[src/rtl/byte_line_processor.sv]
// byte_line_processor: reads bytes from an input FIFO, buffers one line, and on
// CR echoes the line back in reverse order followed by CR LF into an output FIFO.
// A stored line of exactly "LED" (with no dropped characters) toggles led_enable.
//
// Ports:
//   clk        - sole clock, rising edge
//   rst        - asynchronous active-low reset
//   din        - input-FIFO read data, valid the cycle after re
//   empty      - input-FIFO empty flag
//   re         - input-FIFO read enable (combinational, IDLE only)
//   dout       - output-FIFO write data (combinational, valid with we)
//   we         - output-FIFO write enable (combinational, gated by full)
//   full       - output-FIFO full flag
//   led_enable - LED blinker enable, toggled by the "LED" command
//   overflow   - one-cycle pulse per dropped character
module byte_line_processor #(
    parameter int unsigned DEPTH = 16
) (
    input  logic       clk,
    input  logic       rst,
    input  logic [7:0] din,
    input  logic       empty,
    output logic       re,
    output logic [7:0] dout,
    output logic       we,
    input  logic       full,
    output logic       led_enable,
    output logic       overflow
);

    localparam int unsigned CW = $clog2(DEPTH + 1);
    localparam int unsigned IW = (DEPTH > 1) ? $clog2(DEPTH) : 1;

    localparam logic [7:0]  CHAR_CR = 8'h0D;
    localparam logic [7:0]  CHAR_LF = 8'h0A;
    localparam logic [23:0] CMD_LED = 24'h4C4544;

    typedef enum logic [2:0] {
        IDLE,
        READ_WAIT,
        EMIT,
        EMIT_CR,
        EMIT_LF
    } state_t;

    state_t          state_q, state_d;
    logic [CW-1:0]   count_q, count_d;
    logic            trunc_q, trunc_d;
    logic            led_q, led_d;
    logic            ovf_q, ovf_d;
    logic            store_en;
    logic            cmd_match;
    logic [IW-1:0]   rd_idx;
    logic [7:0]      line_buf [DEPTH];

    // Last stored character is emitted first.
    assign rd_idx = IW'(count_q - CW'(1));

    // Compare the first three buffer entries against "LED".
    always_comb begin
        cmd_match = 1'b1;
        for (int unsigned i = 0; i < 3; i++) begin
            if (i < DEPTH && line_buf[IW'(i)] != CMD_LED[8*(2-i) +: 8]) begin
                cmd_match = 1'b0;
            end
        end
    end

    // State and control register.
    always_ff @(posedge clk or negedge rst) begin
        if (!rst) begin
            state_q <= IDLE;
            count_q <= '0;
            trunc_q <= 1'b0;
            led_q   <= 1'b0;
            ovf_q   <= 1'b0;
        end else begin
            state_q <= state_d;
            count_q <= count_d;
            trunc_q <= trunc_d;
            led_q   <= led_d;
            ovf_q   <= ovf_d;
        end
    end

    // Line storage; contents are only ever read below the current count.
    always_ff @(posedge clk) begin
        if (store_en) begin
            line_buf[IW'(count_q)] <= din;
        end
    end

    // Next-state and output logic.
    always_comb begin
        state_d  = state_q;
        count_d  = count_q;
        trunc_d  = trunc_q;
        led_d    = led_q;
        ovf_d    = 1'b0;
        store_en = 1'b0;
        re       = 1'b0;
        we       = 1'b0;
        dout     = 8'h00;

        case (state_q)
            IDLE: begin
                if (!empty) begin
                    re      = 1'b1;
                    state_d = READ_WAIT;
                end
            end

            READ_WAIT: begin
                state_d = IDLE;
                if (din == CHAR_CR) begin
                    trunc_d = 1'b0;
                    state_d = (count_q != '0) ? EMIT : EMIT_CR;
                    if (!trunc_q && count_q == CW'(3) && cmd_match) begin
                        led_d = ~led_q;
                    end
                end else if (din == CHAR_LF) begin
                    // LF is dropped outright.
                end else if (count_q < CW'(DEPTH)) begin
                    store_en = 1'b1;
                    count_d  = count_q + CW'(1);
                end else begin
                    ovf_d   = 1'b1;
                    trunc_d = 1'b1;
                end
            end

            EMIT: begin
                dout = line_buf[rd_idx];
                if (!full) begin
                    we      = 1'b1;
                    count_d = count_q - CW'(1);
                    if (count_q == CW'(1)) begin
                        state_d = EMIT_CR;
                    end
                end
            end

            EMIT_CR: begin
                dout = CHAR_CR;
                if (!full) begin
                    we      = 1'b1;
                    state_d = EMIT_LF;
                end
            end

            EMIT_LF: begin
                dout = CHAR_LF;
                if (!full) begin
                    we      = 1'b1;
                    state_d = IDLE;
                end
            end

            default: begin
                state_d = IDLE;
            end
        endcase
    end

    assign led_enable = led_q;
    assign overflow   = ovf_q;

endmodule

[config.mk]
export PLATFORM = asap7
export DESIGN_NAME = byte_line_processor
export DESIGN_NICKNAME = d
export VERILOG_FILES = /design/src/rtl/byte_line_processor.sv
export SDC_FILE = /design/constraint.sdc
export NUM_CORES = 1
export LEC_CHECK = 0
export BUFFER_PORTS_ARGS = -buffer_cell BUFx2_ASAP7_75t_R
export CAP_MARGIN = 15
export CELL_PAD_IN_SITES_DETAIL_PLACEMENT = 2
export CELL_PAD_IN_SITES_GLOBAL_PLACEMENT = 2
export CORE_ASPECT_RATIO = 1.1
export CORE_MARGIN = 1.2
export CORE_UTILIZATION = 42
export CORNER = BC
export CTS_CLUSTER_SIZE = 20
export DETAILED_ROUTE_END_ITERATION = 10
export PLACE_DENSITY_LB_ADDON = 0.1
export SLEW_MARGIN = 15
export SYNTH_ARGS = -nofsm -noshare
export SYNTH_HDL_FRONTEND = slang
export SYNTH_SLANG_ARGS = --single-unit
[constraint.sdc]
# times in ps, capacitances in fF
create_clock -name clk -period 260 [get_ports clk]
set_input_delay 26 -clock clk [delete_from_list [all_inputs] [get_ports clk]]
set_output_delay 26 -clock clk [all_outputs]
set_load 10 [all_outputs]
==> results.toml <==
[placed_design]
place_ws_ps = 2.37
dp_hpwl_um = 1920
placement.io_buffers = 23
place_congestion = 0.564
dp_cells = 960

[timing]
tightest_slew_ps = 81.8
final-setup-viol-count = 8
fmax_ghz = 3.26
period_share = 1.18
skew_ps = 3.76
fin_crit_ps = 307
slew_headroom = 0.744
hold_ws_ps = 2.87
layout_setup_ws_ps = -46.9
final_max_slew_viol_count = 0
rsz0062_at_grt = "yes"
finalHoldViolations = 0

[pwr]
switchingPower_mw = 2.05
p_total_mw = 5.74
vdd_drop_max_mv = 12.8
p_per_area_nw_per_um2 = 48300
p_int_mw = 3.69
switching_share = 0.358
power_leakage_nw = 76.0
p_seq_frac = 0.328
comb_power_share = 0.515
pwr-share-clk = 0.157

[synth]
synth_top_area_frac = 0.354
synth_top_area_cell = "DFFHQNx1"
ys_ff_latch = 139
async_flop_share = 0.0791
synth.avg_cell_area_um2 = 0.128
yosysSeqAreaShare = 0.393
synthDistinctLibCells = 34
yosys_warnings = 1
synth_cells = 827
synthesis.area_um2 = 106
synthFlopType = "DFFHQNx1"
synth.area.top_cells = "DFFHQNx1 (35%), NAND2x1 (14%), OA21x2 (11%)"

[die]
dieWidth_um = 17.5
die_area_um2 = 333
pin_count = 24
fp.coreArea_um2 = 248
start_util = 0.425
die_h_um = 19.0
num_rows = 61

[hold_path]
min_delay_path_depth = 4
min_delay_worst_endpoint = "state_q[2]"
min_path_type = "in2reg"
hp-start = "full"

[layout]
nets = 898
nFillCells = 1578
antenna_cells = 0
instances_no_fill = 1020
fin_util = 0.479
drive_gt1_frac = 0.375
area_growth_pct = 12.7

[critical_path]
endpoint_kind = "output pin"
critPathMaxStageDelay_ps = 45
crit_arrival_ps = 281
cpMaxStageDelayCell = "DFFASRHQNx1"
r2r_end = "led_enable"
path_class = "reg2out"
path_cells = "BUFx6f > BUFx12f > BUFx12f > NAND2x1 > OA211x2 > OR3x1 > AO21x1 > AND3x1 > BUFx6f"
r2r_start = "count_q[1]"
startpoint_type = "register"
rrSetupSlack_ps = 6
required_ps = 234
reg2regPathDepth = 9
path_max_fanout = 21

[route]
wl_m4_um = 132
routedLengthm2_um = 1170
wl_um = 2780
drt_iter0_markers = 229
wl_m3_um = 1440
viasPerCell = 7.42
firstDrtPassIters = 4
vias = 7570
drc = 0
wl_per_cell_um = 2.73
highest_layer = "M5"
ant_nets = 0

[clock_tree]
clockBufferDepth = 2
h-tree-depth = 4
clk_pin_slew_ps = 13
root_buffer = "BUFx4"
cts_tree = "done"
clk_latency_ps = 63
cts_inserted_buffers = 17
clock_sinks = 139

[grt]
grt_pass1_vias = 7555
grt_max_degree = 29
grt_pass1_wl_um = 4250
grt_util_all_layers = 0.103
grt_overflow = 0

[outcome]
failed_checks = "setup timing"
status = "finished, violations left"

[job]
max_cap_viol_count = 0
what timing repair did:
item | 4_1_cts | 5_1_grt
pin swaps | 6 | 3
endpoints found under the hold margin | 22 | 0
setup buffers | 12 | 0
hold buffers | 11 | 0
resized for setup | 41 | 4
endpoints found under the setup margin | 8 | 9
gates cloned | 5 | 1
power groups by stage:
stage	Sequential (mW)	Clock [mW]	Combinational [mW]
2_1_floorplan	1.86	0	2.30
3_3_place_gp	1.90	0	2.62
3_5_place_dp	1.91	0	2.65
4_1_cts	1.88	0.913	2.93
5_1_grt	1.91	0.940	3.07
6_report	1.88	0.904	2.96
layout make-up:
cell class / instances / area (um2) / area share
multi-input combinational: 537 / 52.9 / 0.444
inverter: 81 / 3.63 / 0.0305
clock inverter: 8 / 1.24 / 0.0104
tap: 122 / 3.56 / 0.0299
timing repair buffer: 99 / 10.9 / 0.0916
clock buffer: 23 / 4.78 / 0.0402
sequential: 139 / 41.5 / 0.349
tie: 11 / 0.481 / 0.00405
sequential cells by signal, indices dropped and copies added, names as in the netlist:
name	count
count_q	5
overflow	1
trunc_q	1
state_q	3
led_enable	1
line_buf	128
worst max-delay path: cells and delay by family, from the launching register on:
kind / cells / cell delay (ps)
buf+inv: 4 / 75
flops: 1 / 45
simple gates: 3 / 43
compound gates: 2 / 42
worst max-delay path by stage:
stage / to / startpoint / cells after the start
after detailed placement: dout[7] / count_q[0] / 8
final: dout[0] / count_q[1] / 9
after floorplan: dout[3] / count_q[1] / 7
after global routing: dout[0] / count_q[1] / 9
after global placement: dout[5] / count_q[0] / 8
after CTS: dout[3] / count_q[1] / 8
per-stage QoR:
stage | area, um2 | setup TNS (ps)
detailed placement | 108 | 0
global placement | 108 | 0
floorplan | 106 | 0
finish | 119 | -355
CTS | 119 | -350
global route | 119 | -423
placed cells by master, fill, tap and decap left out, types with 2 or more instances in the layout:
master	n
BUFx6f	16
NOR2x1	4
AND2x2	8
AO32x1	5
AO21x2	2
BUFx3	47
AND4x1	11
INVx2	2
DFFHQNx1	128
BUFx8	2
AND3x1	47
INVx3	4
INVx6	3
AND5x1	2
CKINVDCx5p33	2
OR2x2	6
BUFx12f	4
BUFx10	16
BUFx2	28
AOI21x1	5
BUFx24	3
OR4x1	15
TIEHIx1	11
NOR2x2	2
OA211x2	58
OA21x2	111
NAND2x1	165
OAI21x1	5
XNOR2x2	9
INVx1	77
DFFASRHQNx1	11
OR3x1	32
BUFx16f	2
BUFx4f	2
AO33x2	2
AO21x1	38
XNOR2x1	2
kinds of logic after synthesis:
family / count (synthesis) / share of synthesized area
flops: 139 / 0.393
other cells: 1 / 0.000415
buf+inv: 151 / 0.110
compound gates: 228 / 0.227
xor+xnor: 10 / 0.0153
simple gates: 298 / 0.254
cell usage after synthesis (all sizes together), types with 6 or more instances:
master,n
AND2,9
AND3,49
AND4,11
AO21,40
BUF,70
DFFASRHQN,11
DFFHQN,128
INV,81
NAND2,166
NOR2,6
OA21,111
OA211,58
OR2,6
OR3,32
OR4,15
XNOR2,10
layer usage:
layer	track usage	vias to the layer above
M7	0	-
M6	0	0
M5	0.0195	0
M4	0.0156	32
M3	0.223	245
M2	0.237	4400
M1	-	2893
(Power assumes the default switching activity.)
